### src/rtl/spi_defs_pkg.sv
// spi_defs: shared FSM encoding and constants for the SPI master scheduler.
package spi_defs;
    typedef enum logic [2:0] {S_IDLE, S_SETUP, S_HIGH, S_LOW, S_GAP} state_e;
    localparam int DEF_DATA_W = 8;
    localparam logic [7:0] CS_IDLE = 8'hFF;
endpackage

### src/rtl/rr_arbiter.sv
// rr_arbiter: combinational round-robin pick, searching upward from ptr+1.
module rr_arbiter #(
    parameter int N_REQ = 4
) (
    input  logic [N_REQ-1:0]         req,
    input  logic [$clog2(N_REQ)-1:0] ptr,
    output logic [N_REQ-1:0]         grant,
    output logic [$clog2(N_REQ)-1:0] idx,
    output logic                     any
);
    localparam int PW = $clog2(N_REQ);
    logic [PW-1:0] cand;
    always_comb begin
        grant = '0;
        idx = ptr;
        any = |req;
        cand = ptr;
        // walk from farthest to nearest so the closest requester after ptr wins
        for (int k = N_REQ; k >= 1; k--) begin
            cand = PW'((int'(ptr) + k) % N_REQ);
            if (req[cand]) begin
                grant = '0;
                grant[cand] = 1'b1;
                idx = cand;
            end
        end
    end
endmodule

### src/rtl/spi_master_scheduler.sv
// spi_master_scheduler: one SPI shift engine shared round-robin among N_REQ
// requesters; SCLK idles low, LSB first, MOSI on rise, MISO sampled on fall.
module spi_master_scheduler
    import spi_defs::*;
#(
    parameter int N_REQ   = 4,
    parameter int DATA_W  = DEF_DATA_W,
    parameter int CLK_DIV = 2
) (
    input  logic                    clk,
    input  logic                    reset,
    input  logic [N_REQ-1:0]        req_valid,
    input  logic [N_REQ*DATA_W-1:0] req_data,
    output logic [N_REQ-1:0]        req_ready,
    output logic [N_REQ-1:0]        rsp_valid,
    output logic [DATA_W-1:0]       rsp_data,
    output logic                    busy,
    output logic                    SCLK,
    output logic [N_REQ-1:0]        CS,
    output logic                    MOSI,
    input  logic                    MISO
);
    localparam int PW = $clog2(N_REQ);
    localparam int CW = $clog2(CLK_DIV + 1);
    localparam int BW = $clog2(DATA_W) + 1;
    localparam logic [CW-1:0] DIV_LAST = CW'(CLK_DIV - 1);

    state_e            state_q, state_d;
    logic [CW-1:0]     div_q, div_d;
    logic [BW-1:0]     bit_q, bit_d;
    logic [DATA_W-1:0] tx_q, tx_d, rx_q, rx_d, rsp_data_q, rsp_data_d;
    logic [PW-1:0]     ptr_q, ptr_d, gnt_q, gnt_d;
    logic [N_REQ-1:0]  req_ready_q, req_ready_d, rsp_valid_q, rsp_valid_d, cs_q, cs_d;
    logic              sclk_q, sclk_d, mosi_q, mosi_d, busy_q, busy_d;
    logic [N_REQ-1:0]  arb_oh;
    logic [PW-1:0]     arb_idx;
    logic              arb_any, div_done;

    rr_arbiter #(.N_REQ(N_REQ)) u_arb (
        .req   (req_valid),
        .ptr   (ptr_q),
        .grant (arb_oh),
        .idx   (arb_idx),
        .any   (arb_any)
    );

    assign div_done = div_q == '0;

    always_comb begin
        state_d = state_q;
        div_d = div_done ? DIV_LAST : div_q - CW'(1);
        bit_d = bit_q;
        tx_d = tx_q;
        rx_d = rx_q;
        rsp_data_d = rsp_data_q;
        ptr_d = ptr_q;
        gnt_d = gnt_q;
        req_ready_d = '0;
        rsp_valid_d = '0;
        cs_d = cs_q;
        sclk_d = sclk_q;
        mosi_d = mosi_q;
        case (state_q)
            S_IDLE: begin
                div_d = DIV_LAST;
                if (arb_any) begin
                    state_d = S_SETUP;
                    tx_d = req_data[arb_idx*DATA_W +: DATA_W];
                    req_ready_d = arb_oh;
                    cs_d = ~arb_oh;
                    ptr_d = arb_idx;
                    gnt_d = arb_idx;
                    bit_d = '0;
                    mosi_d = 1'b0;
                end
            end
            S_SETUP: if (div_done) begin
                state_d = S_HIGH;
                sclk_d = 1'b1;
                mosi_d = tx_q[0];
                tx_d = tx_q >> 1;
            end
            S_HIGH: if (div_done) begin
                state_d = S_LOW;
                sclk_d = 1'b0;
                rx_d = {MISO, rx_q[DATA_W-1:1]};
            end
            S_LOW: if (div_done) begin
                if (bit_q == BW'(DATA_W - 1)) begin
                    state_d = S_GAP;
                    cs_d = CS_IDLE[N_REQ-1:0];
                    mosi_d = 1'b0;
                    rsp_data_d = rx_q;
                    rsp_valid_d[gnt_q] = 1'b1;
                end else begin
                    state_d = S_HIGH;
                    bit_d = bit_q + BW'(1);
                    sclk_d = 1'b1;
                    mosi_d = tx_q[0];
                    tx_d = tx_q >> 1;
                end
            end
            S_GAP: if (div_done) state_d = S_IDLE;
            default: state_d = S_IDLE;
        endcase
        busy_d = state_d != S_IDLE;
    end

    always_ff @(posedge clk or posedge reset) begin
        if (reset) begin
            state_q <= S_IDLE;
            div_q <= DIV_LAST;
            bit_q <= '0;
            tx_q <= '0;
            rx_q <= '0;
            rsp_data_q <= '0;
            ptr_q <= PW'(N_REQ - 1);
            gnt_q <= '0;
            req_ready_q <= '0;
            rsp_valid_q <= '0;
            cs_q <= CS_IDLE[N_REQ-1:0];
            sclk_q <= 1'b0;
            mosi_q <= 1'b0;
            busy_q <= 1'b0;
        end else begin
            state_q <= state_d;
            div_q <= div_d;
            bit_q <= bit_d;
            tx_q <= tx_d;
            rx_q <= rx_d;
            rsp_data_q <= rsp_data_d;
            ptr_q <= ptr_d;
            gnt_q <= gnt_d;
            req_ready_q <= req_ready_d;
            rsp_valid_q <= rsp_valid_d;
            cs_q <= cs_d;
            sclk_q <= sclk_d;
            mosi_q <= mosi_d;
            busy_q <= busy_d;
        end
    end

    assign req_ready = req_ready_q;
    assign rsp_valid = rsp_valid_q;
    assign rsp_data  = rsp_data_q;
    assign busy      = busy_q;
    assign SCLK      = sclk_q;
    assign CS        = cs_q;
    assign MOSI      = mosi_q;
endmodule

### config.mk
export PLATFORM = asap7
export DESIGN_NAME = spi_master_scheduler
export DESIGN_NICKNAME = d
export VERILOG_FILES = /design/src/rtl/spi_defs_pkg.sv /design/src/rtl/rr_arbiter.sv /design/src/rtl/spi_master_scheduler.sv
export SDC_FILE = /design/constraint.sdc
export NUM_CORES = 1
export LEC_CHECK = 0
export ABC_AREA = 0
export ABC_CLOCK_PERIOD_IN_PS = 591
export BUFFER_PORTS_ARGS = -buffer_cell BUFx2_ASAP7_75t_R
export CORE_MARGIN = 1
export CORE_UTILIZATION = 54
export CORNER = WC
export DETAILED_ROUTE_END_ITERATION = 10
export GPL_ROUTABILITY_DRIVEN = 0
export GPL_TIMING_DRIVEN = 0
export PLACE_DENSITY = 0.79
export SYNTH_ARGS = -nofsm -noshare
export SYNTH_HDL_FRONTEND = slang
export SYNTH_SLANG_ARGS = --single-unit
### constraint.sdc
# times in ps, capacitances in fF
create_clock -name clk -period 591 [get_ports clk]
set_input_delay 118.2 -clock clk [delete_from_list [all_inputs] [get_ports clk]]
set_output_delay 118.2 -clock clk [all_outputs]
set_load 5 [all_outputs]
### asap7_excerpts/config.mk
# From asap7/config.mk (excerpt)
# A value set with ?= is a default, which the design's own settings replace.
export DONT_USE_CELLS          = *x1p*_ASAP7* *xp*_ASAP7*
export DONT_USE_CELLS          += SDF* ICG*
export PLACE_DENSITY ?= 0.60
export MIN_ROUTING_LAYER       ?= M2
export MIN_CLK_ROUTING_LAYER   ?= M4
export MAX_ROUTING_LAYER       ?= M7
### asap7_excerpts/tech.lef
# From asap7/lef/asap7_tech_1x_201209.lef (excerpt)
LAYER M2
  TYPE ROUTING ;
  DIRECTION HORIZONTAL ;
  WIDTH 0.018 ;
  PITCH 0.045 0.036 ;
END M2
LAYER M3
  TYPE ROUTING ;
  DIRECTION VERTICAL ;
  PITCH 0.036 ;
  WIDTH 0.018 ;
END M3
LAYER M4
  TYPE ROUTING ;
  DIRECTION HORIZONTAL ;
  PITCH 0.048 ;
  WIDTH 0.024 ;
END M4
LAYER M5
  TYPE ROUTING ;
  DIRECTION VERTICAL ;
  PITCH 0.048 ;
  WIDTH 0.024 ;
END M5
LAYER M6
  TYPE ROUTING ;
  DIRECTION HORIZONTAL ;
  PITCH 0.064 ;
  WIDTH 0.032 ;
END M6
LAYER M7
  TYPE ROUTING ;
  DIRECTION VERTICAL ;
  PITCH 0.064 ;
  WIDTH 0.032 ;
  TYPE ROUTING ;
  DIRECTION VERTICAL ;
END M7
# From asap7/lef/asap7sc7p5t_28_R_1x_220121a.lef (excerpt)
SITE asap7sc7p5t
  CLASS CORE ;
  SIZE 0.054 BY 0.270 ;
END asap7sc7p5t
### asap7_excerpts/setRC.tcl
# From asap7/setRC.tcl (excerpt)
# kohm/um and fF/um, for estimates until the routed wires are extracted.
set_layer_rc -layer M2 -resistance 4.62311E-02 -capacitance 1.84542E-01
set_layer_rc -layer M3 -resistance 3.63251E-02 -capacitance 1.53955E-01
set_layer_rc -layer M4 -resistance 2.03083E-02 -capacitance 1.89434E-01
set_layer_rc -layer M5 -resistance 1.93005E-02 -capacitance 1.71593E-01
set_layer_rc -layer M6 -resistance 1.18619E-02 -capacitance 1.76146E-01
set_layer_rc -layer M7 -resistance 1.25311E-02 -capacitance 1.47030E-01
set_wire_rc -signal -resistance 3.23151E-02 -capacitance 1.73323E-01
set_wire_rc -clock -resistance 5.13971E-02 -capacitance 1.44549E-01
### asap7_excerpts/cells.lib
/* An excerpt, not the whole library; the values are those that the flow read. Cells: for some kinds
   of gate, the type with the most total area after synthesis (run 1). It also covers part of the
   worst setup path after layout (run 1). Some of that path's arcs have their delay table, in full.
   Where several tables fit an arc's edges, the slowest sets its delay; tables that set no delay on
   this path are left out. All files have the units and conditions of the first. Other cells,
   attributes and tables are omitted. */
/* asap7/lib/NLDM/asap7sc7p5t_AO_RVT_SS_nldm_211120.lib.gz */
library (asap7sc7p5t_AO_RVT_SS_nldm_211120) {
  delay_model : table_lookup;
  capacitive_load_unit (1,ff);
  leakage_power_unit : "1pW";
  time_unit : "1ps";
  voltage_unit : "1V";
  nom_temperature : 100;
  nom_voltage : 0.63;
  operating_conditions (PVT_0P63V_100C) {
    process : 1;
    temperature : 100;
    voltage : 0.63;
  }
  lu_table_template (delay_template_7x7_x1) {
    variable_1 : input_net_transition;
    variable_2 : total_output_net_capacitance;
  }
  cell (AOI21x1_ASAP7_75t_R) {
    area : 0.11664;
    leakage_power () {
      value : 1808.77;
    }
    pin (Y) {
      direction : output;
      function : "(!A1 * !B) + (!A2 * !B)";
      max_capacitance : 23.04;
      timing () {
        related_pin : "B";
        timing_sense : negative_unate;
        timing_type : combinational;
        when : "(A1 * !A2)";
        cell_fall (delay_template_7x7_x1) {
          index_1 ("5, 10, 20, 40, 80, 160, 320");
          index_2 ("0.36, 0.72, 1.44, 2.88, 5.76, 11.52, 23.04");
          values ( \
            "7.54271, 8.94355, 11.7421, 17.096, 27.7262, 48.7609, 90.5385", \
            "9.34375, 10.7954, 13.5252, 18.9195, 29.5741, 50.6164, 92.3416", \
            "12.3471, 14.2213, 17.3243, 22.6154, 33.2502, 54.3644, 96.0555", \
            "16.5252, 19.1656, 23.3249, 30.1635, 41.1507, 62.0488, 103.577", \
            "22.3744, 25.931, 31.9735, 41.4654, 55.6346, 77.4629, 118.696", \
            "30.7902, 35.6054, 43.9406, 56.9606, 76.8699, 106.009, 150.045", \
            "42.9402, 49.5255, 60.7004, 78.4038, 106.171, 147.247, 206.729" \
          );
        }
      }
    }
    pin (A1) {
      direction : input;
      capacitance : 1.02945;
    }
    pin (A2) {
      direction : input;
      capacitance : 0.885352;
    }
    pin (B) {
      direction : input;
      capacitance : 1.06635;
    }
  }
}
/* asap7/lib/NLDM/asap7sc7p5t_INVBUF_RVT_SS_nldm_220122.lib.gz */
library (asap7sc7p5t_INVBUF_RVT_SS_nldm_211120) {
  cell (INVx1_ASAP7_75t_R) {
    area : 0.04374;
    leakage_power () {
      value : 707.158;
    }
    pin (Y) {
      direction : output;
      function : "!A";
      max_capacitance : 46.08;
    }
    pin (A) {
      direction : input;
      capacitance : 0.578766;
    }
  }
}
/* asap7/lib/NLDM/asap7sc7p5t_OA_RVT_SS_nldm_211120.lib.gz */
library (asap7sc7p5t_OA_RVT_SS_nldm_211120) {
  lu_table_template (delay_template_7x7_x1) {
    variable_1 : input_net_transition;
    variable_2 : total_output_net_capacitance;
  }
  cell (OA21x2_ASAP7_75t_R) {
    area : 0.10206;
    leakage_power () {
      value : 2495.68;
    }
    pin (Y) {
      direction : output;
      function : "(A1 * B) + (A2 * B)";
      max_capacitance : 92.16;
    }
    pin (A1) {
      direction : input;
      capacitance : 0.513005;
    }
    pin (A2) {
      direction : input;
      capacitance : 0.542924;
    }
    pin (B) {
      direction : input;
      capacitance : 0.531608;
    }
  }
  cell (OAI21x1_ASAP7_75t_R) {
    area : 0.11664;
    pin (Y) {
      direction : output;
      function : "(!A1 * !A2) + (!B)";
      max_capacitance : 46.08;
      timing () {
        related_pin : "B";
        timing_sense : negative_unate;
        timing_type : combinational;
        when : "(!A1 * A2)";
        cell_rise (delay_template_7x7_x1) {
          index_1 ("5, 10, 20, 40, 80, 160, 320");
          index_2 ("0.72, 1.44, 2.88, 5.76, 11.52, 23.04, 46.08");
          values ( \
            "8.19309, 10.6471, 15.4318, 24.8415, 43.4322, 80.3532, 154.138", \
            "10.0021, 12.4443, 17.2734, 26.6699, 45.2691, 82.1106, 155.905", \
            "13.127, 16.0985, 20.9088, 30.3401, 48.9148, 85.7386, 159.617", \
            "17.3281, 21.4782, 27.9025, 37.7898, 56.5249, 93.3597, 166.807", \
            "22.5273, 28.4069, 37.5461, 51.2348, 71.7405, 108.416, 181.954", \
            "29.4795, 37.3772, 49.853, 68.9782, 97.3954, 139.059, 212.137", \
            "37.8437, 48.1842, 65.2948, 91.8773, 131.752, 189.849, 273.82" \
          );
        }
      }
    }
    pin (A1) {
      direction : input;
      capacitance : 1.02824;
    }
    pin (A2) {
      direction : input;
      capacitance : 0.874367;
    }
    pin (B) {
      direction : input;
      capacitance : 1.16756;
    }
  }
}
/* asap7/lib/NLDM/asap7sc7p5t_SEQ_RVT_SS_nldm_220123.lib */
library (asap7sc7p5t_SEQ_RVT_SS_nldm_220123) {
  cell (DFFASRHQNx1_ASAP7_75t_R) {
    area : 0.37908;
    leakage_power () {
      value : 4004.39;
    }
    pin (QN) {
      direction : output;
      function : "IQN";
      max_capacitance : 46.08;
    }
    pin (CLK) {
      direction : input;
      capacitance : 0.433982;
    }
    pin (D) {
      direction : input;
      capacitance : 0.527811;
    }
    pin (RESETN) {
      direction : input;
      capacitance : 0.704025;
    }
    pin (SETN) {
      direction : input;
      capacitance : 1.02641;
    }
    ff (IQN,IQNN) {
      clear : "!SETN";
      clocked_on : "CLK";
      next_state : "!D";
      preset : "!RESETN";
    }
  }
}
/* asap7/lib/NLDM/asap7sc7p5t_SIMPLE_RVT_SS_nldm_211120.lib.gz */
library (asap7sc7p5t_SIMPLE_RVT_SS_nldm_211120) {
  lu_table_template (delay_template_7x7_x1) {
    variable_1 : input_net_transition;
    variable_2 : total_output_net_capacitance;
  }
  cell (OR4x1_ASAP7_75t_R) {
    area : 0.10206;
    pin (Y) {
      direction : output;
      function : "(A) + (B) + (C) + (D)";
      max_capacitance : 46.08;
      timing () {
        related_pin : "A";
        timing_sense : positive_unate;
        timing_type : combinational;
        cell_fall (delay_template_7x7_x1) {
          index_1 ("5, 10, 20, 40, 80, 160, 320");
          index_2 ("0.72, 1.44, 2.88, 5.76, 11.52, 23.04, 46.08");
          values ( \
            "50.1902, 56.5222, 66.5801, 83.3008, 112.865, 169.198, 280.721", \
            "50.6596, 56.9817, 67.0799, 83.7848, 113.391, 169.679, 281.2", \
            "52.3696, 58.6737, 68.78, 85.5284, 115.071, 171.416, 282.938", \
            "57.2389, 63.5329, 73.6193, 90.342, 119.919, 176.262, 287.793", \
            "67.2633, 73.7112, 83.9587, 100.724, 130.36, 186.675, 298.191", \
            "81.4114, 87.9599, 98.5347, 115.88, 146.335, 202.887, 314.39", \
            "102.339, 109.308, 120.295, 138.114, 168.306, 225.757, 337.953" \
          );
        }
      }
    }
    pin (A) {
      direction : input;
      capacitance : 0.553988;
    }
    pin (B) {
      direction : input;
      capacitance : 0.50988;
    }
    pin (C) {
      direction : input;
      capacitance : 0.505853;
    }
    pin (D) {
      direction : input;
      capacitance : 0.524946;
    }
  }
}
### Word-level counts from Yosys, hierarchy flattened

Cells that the tools add are included.

* logic and storage cells: 126
* flip-flop bits (word level): 52

* muxes and demuxes: 63
* bitwise logic cells: 1
* add/subtract/negate cells: 6
* $lt $le $gt $ge: 10
* reduce and logical (&&, ||, !) cells: 20
* shift-type cells: 1
* equal/unequal tests: 11

Operators by type and width (number)
* $mux 4: 15
* $mux 8: 4
* $shiftx 32x6->8: 1
* $pmux 8 s3: 1
* $mux 3: 6
* $mux 1: 17
* $pmux 4 s2: 2
* $lt 2x3->1 const B: 5
* $pmux 3 s5: 1
* $mux 2: 6
* $ne 2x2->1 const B: 6
* $reduce_and 4->1: 3
* $demux 1 s2: 5
* $ge 2x1->1 const B: 5
* $reduce_and 5->1: 2
* $reduce_bool 3->1: 3
* $bmux 1 s2: 4
* $eq 3x2->1 const B: 2
* $pmux 1 s3: 2
* $logic_and 1x1->1: 5
* $add 2x1->2 const B: 2
* $add 2x2->2 const B: 2
* $add 4x1->4 const B: 1
* $eq 4x3->1 const B: 1
* other kinds (10): 11

### Depth between registers and ports, before layout

Gate-level depths: netlist (run 1).

* depth after elaboration: 12
* depth in mapped cells: 9

### Modules after synthesis

A second synthesis (run 1) with hierarchy kept.

* cells, all modules: 310
* area total of the unflattened synthesis: 44.731 um^2

Modules (own cells, without submodules)
* spi_master_scheduler: instances 1, cells each 279, sequential area each 19.712 um^2, area each 41.407 um^2
* rr_arbiter: instances 1, cells each 31, sequential area each 0.000 um^2, area each 3.324 um^2

### Worst setup path after synthesis (run 1)

OpenSTA, ideal clock, no wires.

* path kind: in2reg
* from: in req_valid[1]
* to: reg tx_q[1]
* stages on the path: 9
* setup slack: 86.4 ps
* required time: 551.7 ps
* data arrival time: 465.3 ps
* buffers on the path: 3
* path through: BUFx3 OR4x1 OR4x1 OAI21x1 AO21x1 BUFx3 BUFx3 AOI21x1 AOI22x1

* longest elaborated chain between the ends: 9
* elaborated cells between the ends (all ways): 18

RTL lines
* start: declaration: RTL line spi_master_scheduler.sv:12 `input logic [N_REQ-1:0] req_valid,`
* $bmux 1 s2: RTL line rr_arbiter.sv:21 `if (req[cand]) begin`
* $mux 1 (not written as such): RTL line rr_arbiter.sv:21
* $mux 2 (4 in a row): RTL line rr_arbiter.sv:21
* $shiftx 32x6->8: RTL line spi_master_scheduler.sv:68 `tx_d = req_data[arb_idx*DATA_W +: DATA_W];`
* $mux 8: RTL line spi_master_scheduler.sv:66 `if (arb_any) begin`
* $pmux 8 s3: RTL line spi_master_scheduler.sv:63 `case (state_q)`
* end signal: assignment: RTL line spi_master_scheduler.sv:129 `tx_q <= tx_d;`
* end: declaration: RTL line spi_master_scheduler.sv:31 `logic [DATA_W-1:0] tx_q, tx_d, rx_q, rx_d, rsp_data_q, rsp_data_d;`

Several ways; a longest one is shown, not always the timed one. The select of a mux whose other input is x is not followed.
A chain may end at the register's enable or synchronous reset.

### Worst setup path in the final report (run 1)

* from: reg state_q[1]
* to: reg tx_q[2]

* longest elaborated chain between the ends: 3
* elaborated cells between the ends (all ways): 10

RTL lines
* start: declaration: RTL line spi_master_scheduler.sv:28 `state_e state_q, state_d;`
* start signal: assignment: RTL line spi_master_scheduler.sv:126 `state_q <= state_d;`
* $eq 3x1->1 (tied with other cells): RTL line spi_master_scheduler.sv:63
* $ne 2x2->1 (no source line) / $reduce_bool 3->1 (equally long branches)
* $reduce_and 5->1 (no source line)

Several ways; a longest one is shown, not always the timed one.

### Cells and area after synthesis (run 1), for the excerpt's cell types

Instances and area
* DFFASRHQNx1: number 52, area 19.712 um^2
* AOI21x1: number 31, area 3.616 um^2
* INVx1: number 54, area 2.362 um^2
* OA21x2: number 20, area 2.041 um^2
* OAI21x1: number 8, area 0.933 um^2
* OR4x1: number 6, area 0.612 um^2
* types not in the excerpt (20): number 136, area 13.239 um^2
* total: number 307, area 42.515 um^2

### Worst setup path after layout (run 1), arc by arc

With extracted wires. A load is pins plus wire; the timer also models wire resistance, so a delay can differ from the table's value at that load.

* path kind: reg2reg
* clock arrival at the launching flip-flop: 85.1 ps

Arcs
* DFFASRHQNx1: timing arc CLK -> QN, edge in and out rise -> rise, input wire delay 0.0 ps, input transition 67.4 ps, load 5.23 fF, arc delay 134.9 ps, output arrival 219.9 ps
* INVx1: timing arc A -> Y, edge in and out rise -> fall, input wire delay 0.8 ps, input transition 97.0 ps, load 4.98 fF, arc delay 61.0 ps, output arrival 281.7 ps
* OR4x1: timing arc A -> Y, edge in and out fall -> fall, input wire delay 0.3 ps, input transition 73.2 ps, load 3.28 fF, arc delay 84.4 ps, output arrival 366.5 ps
* OAI21x1: timing arc B -> Y, edge in and out fall -> rise, input wire delay 0.2 ps, input transition 50.0 ps, load 1.87 fF, arc delay 25.2 ps, output arrival 391.9 ps
* AO21x1: timing arc B -> Y, edge in and out rise -> rise, input wire delay 0.2 ps, input transition 46.3 ps, load 0.73 fF, arc delay 32.0 ps, output arrival 424.2 ps
* BUFx3: timing arc A -> Y, edge in and out rise -> rise, input wire delay 0.1 ps, input transition 18.3 ps, load 6.00 fF, arc delay 37.1 ps, output arrival 461.4 ps
* BUFx3: timing arc A -> Y, edge in and out rise -> rise, input wire delay 0.3 ps, input transition 35.3 ps, load 12.25 fF, arc delay 56.4 ps, output arrival 518.1 ps
* AOI21x1: timing arc B -> Y, edge in and out rise -> fall, input wire delay 1.0 ps, input transition 66.6 ps, load 1.13 fF, arc delay 26.7 ps, output arrival 545.8 ps
* AOI22x1: timing arc B2 -> Y, edge in and out fall -> rise, input wire delay 0.1 ps, input transition 28.4 ps, load 0.76 fF, arc delay 23.5 ps, output arrival 569.5 ps

* data arrival time: 569.5 ps
* required time: 647.7 ps
* setup slack: 78.2 ps

==> results of run 1 <==
kinds of logic (layout without fill, tap and decap cells):
logic type | count (synthesis) | in the layout
flops | 52 | 52
other cells | 1 | 52
buf+inv | 74 | 142
compound gates | 102 | 102
simple gates | 77 | 77
xor+xnor | 1 | 1
flip-flops by register name, summed over array words and instances, names as in the netlist, 2 cells and up:
name / flops
bit_q: 4
tx_q: 8
div_q: 2
rx_q: 8
CS: 4
rsp_valid: 4
req_ready: 4
ptr_q: 2
state_q: 3
rsp_data: 8
gnt_q: 2
through the flow:
stage | area, sq um | cells | setup slack [ps]
floorplan | 44.7 | 358 | 86.4
global placement | 50.9 | 481 | 34.9
detailed placement | 51.3 | 482 | 50.1
CTS | 52.0 | 490 | 77.3
global route | 52.0 | 490 | 54.2
finish | 52.0 | 490 | 78.2
power by group through the flow:
stage	Combinational (uW)	Clock, uW	Sequential, uW
floorplan	207	0	143
global placement	237	0	146
detailed placement	241	0	147
CTS	241	38.7	144
global route	254	40.9	147
finish	240	38.4	144
layout make-up:
cell class | instances | area, sq um | share of cell area
sequential | 52 | 19.7 | 0.379
tie | 52 | 2.27 | 0.0438
timing repair buffer | 60 | 4.62 | 0.0889
inverter | 54 | 2.39 | 0.0460
multi-input combinational | 180 | 18.8 | 0.362
tap | 64 | 1.87 | 0.0359
clock buffer | 7 | 0.612 | 0.0118
buffer | 20 | 1.59 | 0.0306
clock inverter | 1 | 0.0875 | 0.00168
worst max-delay path by stage:
stage	startpoint	endpoint	slack [ps]	cells past startpoint
detailed placement	req_valid[2]	tx_q[2]	50	9
global route	ptr_q[0]	tx_q[1]	54	9
finish	state_q[1]	tx_q[2]	78	8
global placement	reset	ptr_q[1]	35	2
floorplan	req_valid[1]	tx_q[1]	86	9
CTS	state_q[1]	tx_q[2]	77	8
per-layer routing:
| metal | part of all wire | up-vias | routed length (um) |
|---|---|---|---|
| M7 | 0 | - | 0 |
| M6 | 0 | 0 | 0 |
| M5 | 0.025 | 0 | 18 |
| M4 | 0.088 | 25 | 64 |
| M3 | 0.49 | 145 | 359 |
| M2 | 0.39 | 1614 | 287 |
| M1 | - | 1213 | - |
synthesized netlist by cell type (all sizes together):
cell type / instances
OR5: 1
OA21: 20
AND3: 16
INV: 54
BUF: 20
AOI22: 7
OR3: 8
XNOR2: 1
AO21: 13
AOI21: 31
OAI21: 8
OA211: 11
AO22: 2
AO32: 2
AOI221: 1
OR2: 4
NAND2: 22
AO221: 7
TIEHI: 1
NOR2: 2
AND2: 16
DFFASRHQN: 52
OR4: 6
AND4: 2
placed cells by master (no fill, tap or decap):
cell,count
XNOR2x1,1
OR3x1,8
INVx3,1
AND4x1,2
BUFx2,80
AO221x1,7
OA211x2,11
NAND2x1,22
AOI21x1,31
BUFx6f,1
AO21x1,13
OA21x2,20
BUFx3,4
OR2x2,4
AOI22x1,7
AOI221x1,1
AO22x1,2
NOR2x1,2
DFFASRHQNx1,52
INVx1,53
INVx4,1
AND2x2,16
BUFx16f,1
BUFx8,1
OR5x1,1
AO32x1,2
AND3x1,16
TIEHIx1,52
OR4x1,6
OAI21x1,8
==> flow_summary_export.csv, run 1 <==
group,metric,value,unit
pwr,ir_drop,2.40,mV
global_route,grt_remaining_overflow,0,
synth,ys_types,26,
synth,synth.top_cell.area_share,0.464,
synth,synth_comb_area_leader,"compound AO/OA/AOI/OAI gates",
worst_setup_path,cp_max_fo,10,
detailed_routing,vias_per_cell,6.12,
sta,holdWs,43.1,ps
sta,setup_tns,0,ps
sta,hold_viol_final,0,
floorplanning,fp.coreArea,76.0,sq um
sta,fin_crit,513,ps
detailed_routing,wl_per_cell,1.49,um
synth,synth-xor-area-share,0.00412,
worst_setup_path,r2r_end,"tx_q[2]",
pwr,intPower,240,uW
synth,seq_area_frac_synth,0.464,
synth,synth_fa_ha_area_frac,0,
pwr,p_clk_frac,0.091,
detailed_routing,firstDrtPassIters,3,
clocking,clk_pin_slew_worst_paths,68,ps
worst_setup_path,r2r_setup_slack,78,ps
worst_setup_path,r2r_start,"state_q[1]",
detailed_routing,drc,0,
cells_and_area,final_util,0.683,
floorplanning,initial_utilization,0.559,
worst_setup_path,worstRegToRegCells,8,
worst_setup_path,cp.arrival,570,ps
global_route,grt_max_degree,32,
synth,yosys_register_bits,52,
worst_setup_path,critPathRequiredTime,648,ps
global_route,grt_util_all_layers,0.0793,
cells_and_area,syn_to_final_growth,22.2,%
worst_setup_path,critPathSlowestCell,"DFFASRHQNx1",
global_route,use_m2,0.180,
cells_and_area,finalNetCount,464,
clocking,cts_max_path_buffers,2,
synth,synth_top_cell_by_area,"DFFASRHQNx1",
detailed_routing,routed_wl,729,um
synth,syn_inst,307,
pwr,p_leak,0.479,uW
clocking,cts_made_buffers,5,
global_route,gr-usage-m4,0.0291,
global_route,first_global_vias,2894,
pwr,p_per_area,8140,nW/um^2
clocking,cts_tree,"done",
cells_and_area,fillers,424,
clocking,clock-sinks,52,
global_route,grt_util_m3,0.156,
pwr,p_total,423,uW
detailed_routing,drtIter0Drc,51,
worst_setup_path,cp_common_cell,"BUFx3",
sta,timing.fmax,1950,MHz
floorplanning,fp.dieW,10.9,um
sta,skew,11.9,ps
global_route,grt_pass1_wl,1280,um
detailed_routing,antenna_left,0,
synth,synth.avg_cell_area,0.138,sq um
floorplanning,num_rows,32,
worst_setup_path,crit_path_max_incr_delay,135,ps
clocking,clk_latency,89,ps
floorplanning,die_y,10.9,um
pwr,pwr-share-comb,0.568,
sta,final_max_slew_viol_count,0,
synth,synthSimpleGateAreaFrac,0.162,
synth,synthTopCellsByArea,"DFFASRHQNx1 46%, AOI21x1 8.5%, INVx1 5.6%",
worst_setup_path,critPathTopFamily,"buffers and inverters",
pwr,sw_frac_of_total,0.432,
placement,dpl.hpwl,574,um
worst_setup_path,critical_path_buf_inv_count,3,
floorplanning,dieArea,118,sq um
worst_setup_path,end_kind,"flip-flop",
worst_setup_path,path_cells,"INVx1, OR4x1, OAI21x1, AO21x1, BUFx3, BUFx3, AOI21x1, AOI22x1",
cells_and_area,drive_gt1_frac,0.329,
run_status,status,"finished clean",
clocking,cts_setup_buffers,0,
sta,rsz0062_at_grt,"false",
run,drv_cap,0,
synth,synthesis.area,42.5,sq um
min_path,hold_class,"in2async",
sta,slew_headroom,0.560,
clocking,clockRootBuffer,"BUFx2",
worst_setup_path,crit_type,"reg2reg",
sta,period_share,0.868,
clocking,postCtsHoldBufs,0,
pwr,power.switching,183,uW
detailed_routing,via_count,2997,
clocking,ctsResizeCount,0,
synth,synth_compound_area_frac,0.276,
worst_setup_path,start_kind,"flip-flop",
global_route,busiest_layer,"M2",
cells_and_area,antennaDiodeCount,0,
synth,yosysWarningCount,1,
placement,portBuffers,59,
sta,tightest_slew,141,ps
clocking,h-tree-depth,2,
floorplanning,ios,62,
pwr,power_frac_seq,0.341,
sta,setup_viol,0,
Power figures use the tool's default switching activity.
==> run 2, diff against run 1 <==
--- a/config.mk
+++ b/config.mk
@@ -15,6 +15,7 @@
 export GPL_ROUTABILITY_DRIVEN = 0
 export GPL_TIMING_DRIVEN = 0
 export PLACE_DENSITY = 0.79
+export RECOVER_POWER = 100
 export SYNTH_ARGS = -nofsm -noshare
 export SYNTH_HDL_FRONTEND = slang
 export SYNTH_SLANG_ARGS = --single-unit
==> flow_summary_export.csv, run 2 (same netlist as run 1, synthesis figures left out) <==
group,metric,value,unit
worst_setup_path,crit_type,"reg2reg",
clocking,cts_max_path_buffers,2,
detailed_routing,antenna_left,0,
global_route,grt_max_degree,32,
cells_and_area,drive_gt1_frac,0.326,
placement,pre_cts_ws,50.1,ps
sta,holdWs,50.6,ps
clocking,clockRootBuffer,"BUFx2",
pwr,sw_frac_of_total,0.433,
global_route,grt_remaining_overflow,0,
placement,dpl_cell_area,51.3,sq um
worst_setup_path,start_kind,"flip-flop",
clocking,cts_tree,"done",
min_path,hold_class,"in2reg",
sta,timing.fmax,1900,MHz
floorplanning,dieArea,118,sq um
pwr,intPower,239,uW
cells_and_area,antennaDiodeCount,0,
pwr,power.switching,183,uW
run,drv_cap,0,
clocking,cts_setup_buffers,0,
sta,fin_crit,525,ps
sta,tightest_slew,320,ps
detailed_routing,via_count,3026,
cells_and_area,postLayoutCellArea,51.7,sq um
worst_setup_path,end_kind,"flip-flop",
detailed_routing,vias_per_cell,6.18,
run_status,violations,"max-slew violations",
detailed_routing,routed_wl,725,um
cells_and_area,mostFrequentLayoutCell,"BUFx2",
floorplanning,fp.dieW,10.9,um
sta,period_share,0.889,
floorplanning,num_rows,32,
sta,slew_headroom,-0.000755,
worst_setup_path,cp.arrival,581,ps
worst_setup_path,worstRegToRegCells,9,
clocking,cts_made_buffers,5,
sta,hold_viol_final,0,
sta,skew,11.4,ps
worst_setup_path,crit_start,"ptr_q[0]",
global_route,grt_util_all_layers,0.0793,
sta,final_max_slew_viol_count,16,
worst_setup_path,cp_max_fo,10,
clocking,clock-sinks,52,
detailed_routing,wl_per_cell,1.48,um
pwr,power_frac_seq,0.342,
pwr,p_per_area,8170,nW/um^2
floorplanning,die_y,10.9,um
worst_setup_path,endpoint,"tx_q[1]",
clocking,h-tree-depth,2,
placement,dpl.hpwl,574,um
cells_and_area,syn_to_final_growth,21.5,%
sta,setup_tns,0,ps
cells_and_area,finalNetCount,464,
detailed_routing,drtIter0Drc,71,
worst_setup_path,critPathRequiredTime,647,ps
cells_and_area,fillers,422,
global_route,first_global_vias,2894,
clocking,postCtsHoldBufs,0,
floorplanning,initial_utilization,0.559,
pwr,pwr-share-comb,0.567,
detailed_routing,firstDrtPassIters,4,
global_route,grt_pass1_wl,1280,um
clocking,ctsResizeCount,0,
worst_setup_path,r2r_setup_slack,66,ps
clocking,clk_pin_slew_worst_paths,73,ps
clocking,clk_latency,89,ps
floorplanning,ios,62,
pwr,p_leak,0.472,uW
placement,portBuffers,59,
pwr,ir_drop,2.40,mV
worst_setup_path,r2r_end,"tx_q[1]",
floorplanning,fp.coreArea,76.0,sq um
worst_setup_path,r2r_start,"ptr_q[0]",
pwr,p_clk_frac,0.091,
cells_and_area,most-common-layout-cells,"82 x BUFx2, 54 x INVx1, 52 x DFFASRHQNx1, 52 x TIEHIx1, 31 x AOI21x1",
detailed_routing,drc,0,
cells_and_area,final_util,0.679,
run_status,status,"finished with violations",
sta,fin_ws,65.9,ps
sta,setup_viol,0,
sta,rsz0062_at_grt,"false",
[run 2: cell types whose count changed in the layout (fill, tap and decap cells not counted)]
cell / before / now
BUFx16f: 1 / 0
BUFx2: 80 / 82
BUFx3: 4 / 3
INVx1: 53 / 54
INVx3: 1 / 0
[run 2: area by class of cell]
class / count / area [sq um] / area share
Inverter: 54 / 2.36 / 0.0457
Clock buffer: 7 / 0.612 / 0.0119
Buffer: 20 / 1.57 / 0.0305
Timing Repair Buffer: 60 / 4.37 / 0.0847
Multi-Input combinational cell: 180 / 18.8 / 0.364
Clock inverter: 1 / 0.0875 / 0.00169
Tap cell: 64 / 1.87 / 0.0361
Sequential cell: 52 / 19.7 / 0.381
Tie cell: 52 / 2.27 / 0.0440
[run 2: worst min path at each step]
stage / startpoint / end / slack (ps) / depth (start not counted)
after global placement: tx_q[4] / tx_q[4] / 83 / 1
after floorplan: MOSI / MOSI / 79 / 1
after global routing: MISO / rx_q[7] / 43 / 2
after detailed placement: CS[3] / CS[3] / 84 / 1
after CTS: reset / bit_q[2] / 43 / 2
final: MISO / rx_q[7] / 51 / 2
[run 2: through the flow]
step           total power (uW)  cells
2_1_floorplan               350    358
3_3_place_gp                383    481
3_5_place_dp                388    482
4_1_cts                     424    490
5_1_grt                     440    490
6_report                    422    490
[run 2: worst max-delay path: stages (launching register included)]
cell,delay (ps)
DFFASRHQNx1,94
BUFx2,56
NAND2x1,28
OA211x2,57
BUFx2,45
OAI21x1,39
BUFx2,74
AOI21x1,23
AO221x1,53
AOI22x1,23
[run 2: power groups by stage]
stage / sequential [uW] / clock [uW] / combinational, uW
final: 144 / 38.3 / 239
after global routing: 147 / 40.9 / 253
after CTS: 144 / 38.7 / 241
after detailed placement: 147 / 0 / 241
after global placement: 146 / 0 / 237
after floorplan: 143 / 0 / 207
[run 2: routing by layer]
metal | vias up | track usage | share of wire | wire length [um]
M7 | - | 0 | 0 | 0
M2 | 1630 | 0.180 | 0.39 | 283
M1 | 1213 | - | - | -
M6 | 0 | 0 | 0 | 0
M4 | 31 | 0.0291 | 0.086 | 62
M5 | 0 | 0.0236 | 0.028 | 20
M3 | 152 | 0.156 | 0.50 | 360
==> run 3, diff against run 2 <==
--- a/config.mk
+++ b/config.mk
@@ -8,6 +8,7 @@
 export ABC_AREA = 0
 export ABC_CLOCK_PERIOD_IN_PS = 591
 export BUFFER_PORTS_ARGS = -buffer_cell BUFx2_ASAP7_75t_R
+export CORE_ASPECT_RATIO = 0.6
 export CORE_MARGIN = 1
 export CORE_UTILIZATION = 54
 export CORNER = WC
==> flow_summary_export.csv, run 3 (same netlist as run 1, synthesis figures left out) <==
group,metric,value,unit
sta,hold_viol_final,0,
cells_and_area,fillers,456,
clocking,cts_max_path_buffers,2,
floorplanning,ios,62,
cells_and_area,final-instance-count-excl-fill,476,
detailed_routing,wl_m2,340,um
floorplanning,num_rows,25,
worst_setup_path,cp_max_fo,10,
clocking,cts_made_buffers,5,
worst_setup_path,cp.arrival,590,ps
pwr,power_frac_seq,0.337,
pwr,p_clk_frac,0.096,
clocking,clock-sinks,52,
pwr,pwr-share-comb,0.567,
cells_and_area,multi_input_area,18.8,sq um
cells_and_area,most-common-layout-cells,"77 x BUFx2, 54 x INVx1, 52 x DFFASRHQNx1, 52 x TIEHIx1, 31 x AOI21x1",
pwr,p_total,430,uW
pwr,intPower,241,uW
worst_setup_path,crit_path_max_incr_delay,88,ps
placement,portBuffers,59,
global_route,grt_max_degree,29,
detailed_routing,wl_m3,337,um
worst_setup_path,start_kind,"flip-flop",
worst_setup_path,path_cells,"BUFx2, NAND2x1, OA211x2, BUFx2, OAI21x1, BUFx2, AOI21x1, AO221x1, AOI22x1",
pwr,p_leak,0.474,uW
cells_and_area,drive_gt1_frac,0.326,
detailed_routing,drtIter0Drc,94,
clocking,clk_latency,86,ps
worst_setup_path,endpoint,"tx_q[2]",
floorplanning,die_y,8.87,um
worst_setup_path,crit_start,"ptr_q[0]",
clocking,clk_pin_slew_worst_paths,43,ps
worst_setup_path,r2r_setup_slack,61,ps
detailed_routing,routed_wl,828,um
sta,skew,6.39,ps
detailed_routing,antenna_left,0,
global_route,grt_remaining_overflow,0,
detailed_routing,drc,0,
clocking,postCtsHoldBufs,0,
clocking,cts_tree,"done",
cells_and_area,antennaDiodeCount,0,
detailed_routing,wl_m4,118,um
sta,slew_headroom,-0.186,
cells_and_area,syn_to_final_growth,20.7,%
pwr,sw_frac_of_total,0.439,
worst_setup_path,critPathRequiredTime,651,ps
sta,final_max_slew_viol_count,29,
run_status,status,"finished with violations",
detailed_routing,via_count,3133,
worst_setup_path,r2r_start,"ptr_q[0]",
global_route,first_global_vias,2881,
worst_setup_path,r2r_end,"tx_q[2]",
placement,dpl.hpwl,657,um
worst_setup_path,critPathSlowestCell,"DFFASRHQNx1",
floorplanning,fp.coreArea,76.9,sq um
clocking,cts_setup_buffers,0,
pwr,ir_drop,1.92,mV
floorplanning,initial_utilization,0.553,
worst_setup_path,crit_type,"reg2reg",
run_status,violations,"max-slew violations",
run,drv_cap,0,
sta,period_share,0.897,
sta,setup_viol,0,
sta,rsz0062_at_grt,"false",
sta,timing.fmax,1890,MHz
worst_setup_path,worstRegToRegCells,9,
pwr,p_per_area,8380,nW/um^2
worst_setup_path,end_kind,"flip-flop",
pwr,power.switching,189,uW
clocking,ctsResizeCount,0,
clocking,clockRootBuffer,"BUFx4",
sta,tightest_slew,379,ps
cells_and_area,mostFrequentLayoutCell,"BUFx2",
detailed_routing,wl_per_cell,1.74,um
placement,placed_cells,468,
global_route,grt_util_all_layers,0.0899,
sta,setup_tns,0,ps
sta,fin_crit,530,ps
cells_and_area,seq_area,19.7,sq um
min_path,hold_class,"in2reg",
cells_and_area,finalNetCount,464,
global_route,grt_pass1_wl,1370,um
detailed_routing,vias_per_cell,6.58,
detailed_routing,firstDrtPassIters,4,
floorplanning,fp.dieW,13.5,um
worst_setup_path,cp_common_cell,"BUFx2",
clocking,h-tree-depth,2,
floorplanning,dieArea,119,sq um
[run 3: layout make-up]
type                       instances  share of cell area
timing repair buffer              60              0.0852
buffer                            20              0.0307
clock inverter                     2             0.00369
multi-input combinational        180               0.366
tie                               52              0.0443
tap                               50              0.0284
inverter                          54              0.0460
clock buffer                       6              0.0114
sequential                        52               0.384
[run 3: through the flow]
step	util	setup WS [ps]	hold WS (ps)	area, sq um
6_report	0.667	61.1	62.4	51.3
5_1_grt	0.667	42.9	59.6	51.3
4_1_cts	0.671	79.6	57.3	51.6
3_5_place_dp	0.661	53.5	83.2	50.9
3_3_place_gp	0.657	35.0	82.9	50.5
2_1_floorplan	-	86.4	79.1	44.7
[run 3: power by group through the flow]
stage / clock network (uW) / registers [uW] / logic, uW
2_1_floorplan: 0 / 143 / 207
3_3_place_gp: 0 / 147 / 240
3_5_place_dp: 0 / 147 / 244
4_1_cts: 41.5 / 145 / 244
5_1_grt: 43.9 / 147 / 257
6_report: 41.4 / 145 / 244
[run 3: worst max-delay path, delay by kind of cell, from the launching register on]
kind            cells  cell delay (ps)
flops               1               88
simple gates        1               28
compound gates      5              203
buf+inv             3              181
[run 3: routing by layer]
layer,up-vias,part of all wire,track usage
M5,0,0.039,0.0244
M2,1681,0.41,0.244
M1,1213,-,-
M7,-,0,0
M4,42,0.14,0.0335
M6,0,0,0
M3,197,0.41,0.143
[run 3: how the worst min path moves through the flow]
stage | cells past startpoint | slack [ps] | endpoint | startpoint
detailed placement | 1 | 83 | MOSI | MOSI
floorplan | 1 | 79 | MOSI | MOSI
finish | 2 | 62 | rx_q[7] | MISO
global placement | 1 | 83 | MOSI | MOSI
CTS | 2 | 57 | rsp_data[4] | reset
global route | 2 | 60 | rx_q[7] | MISO
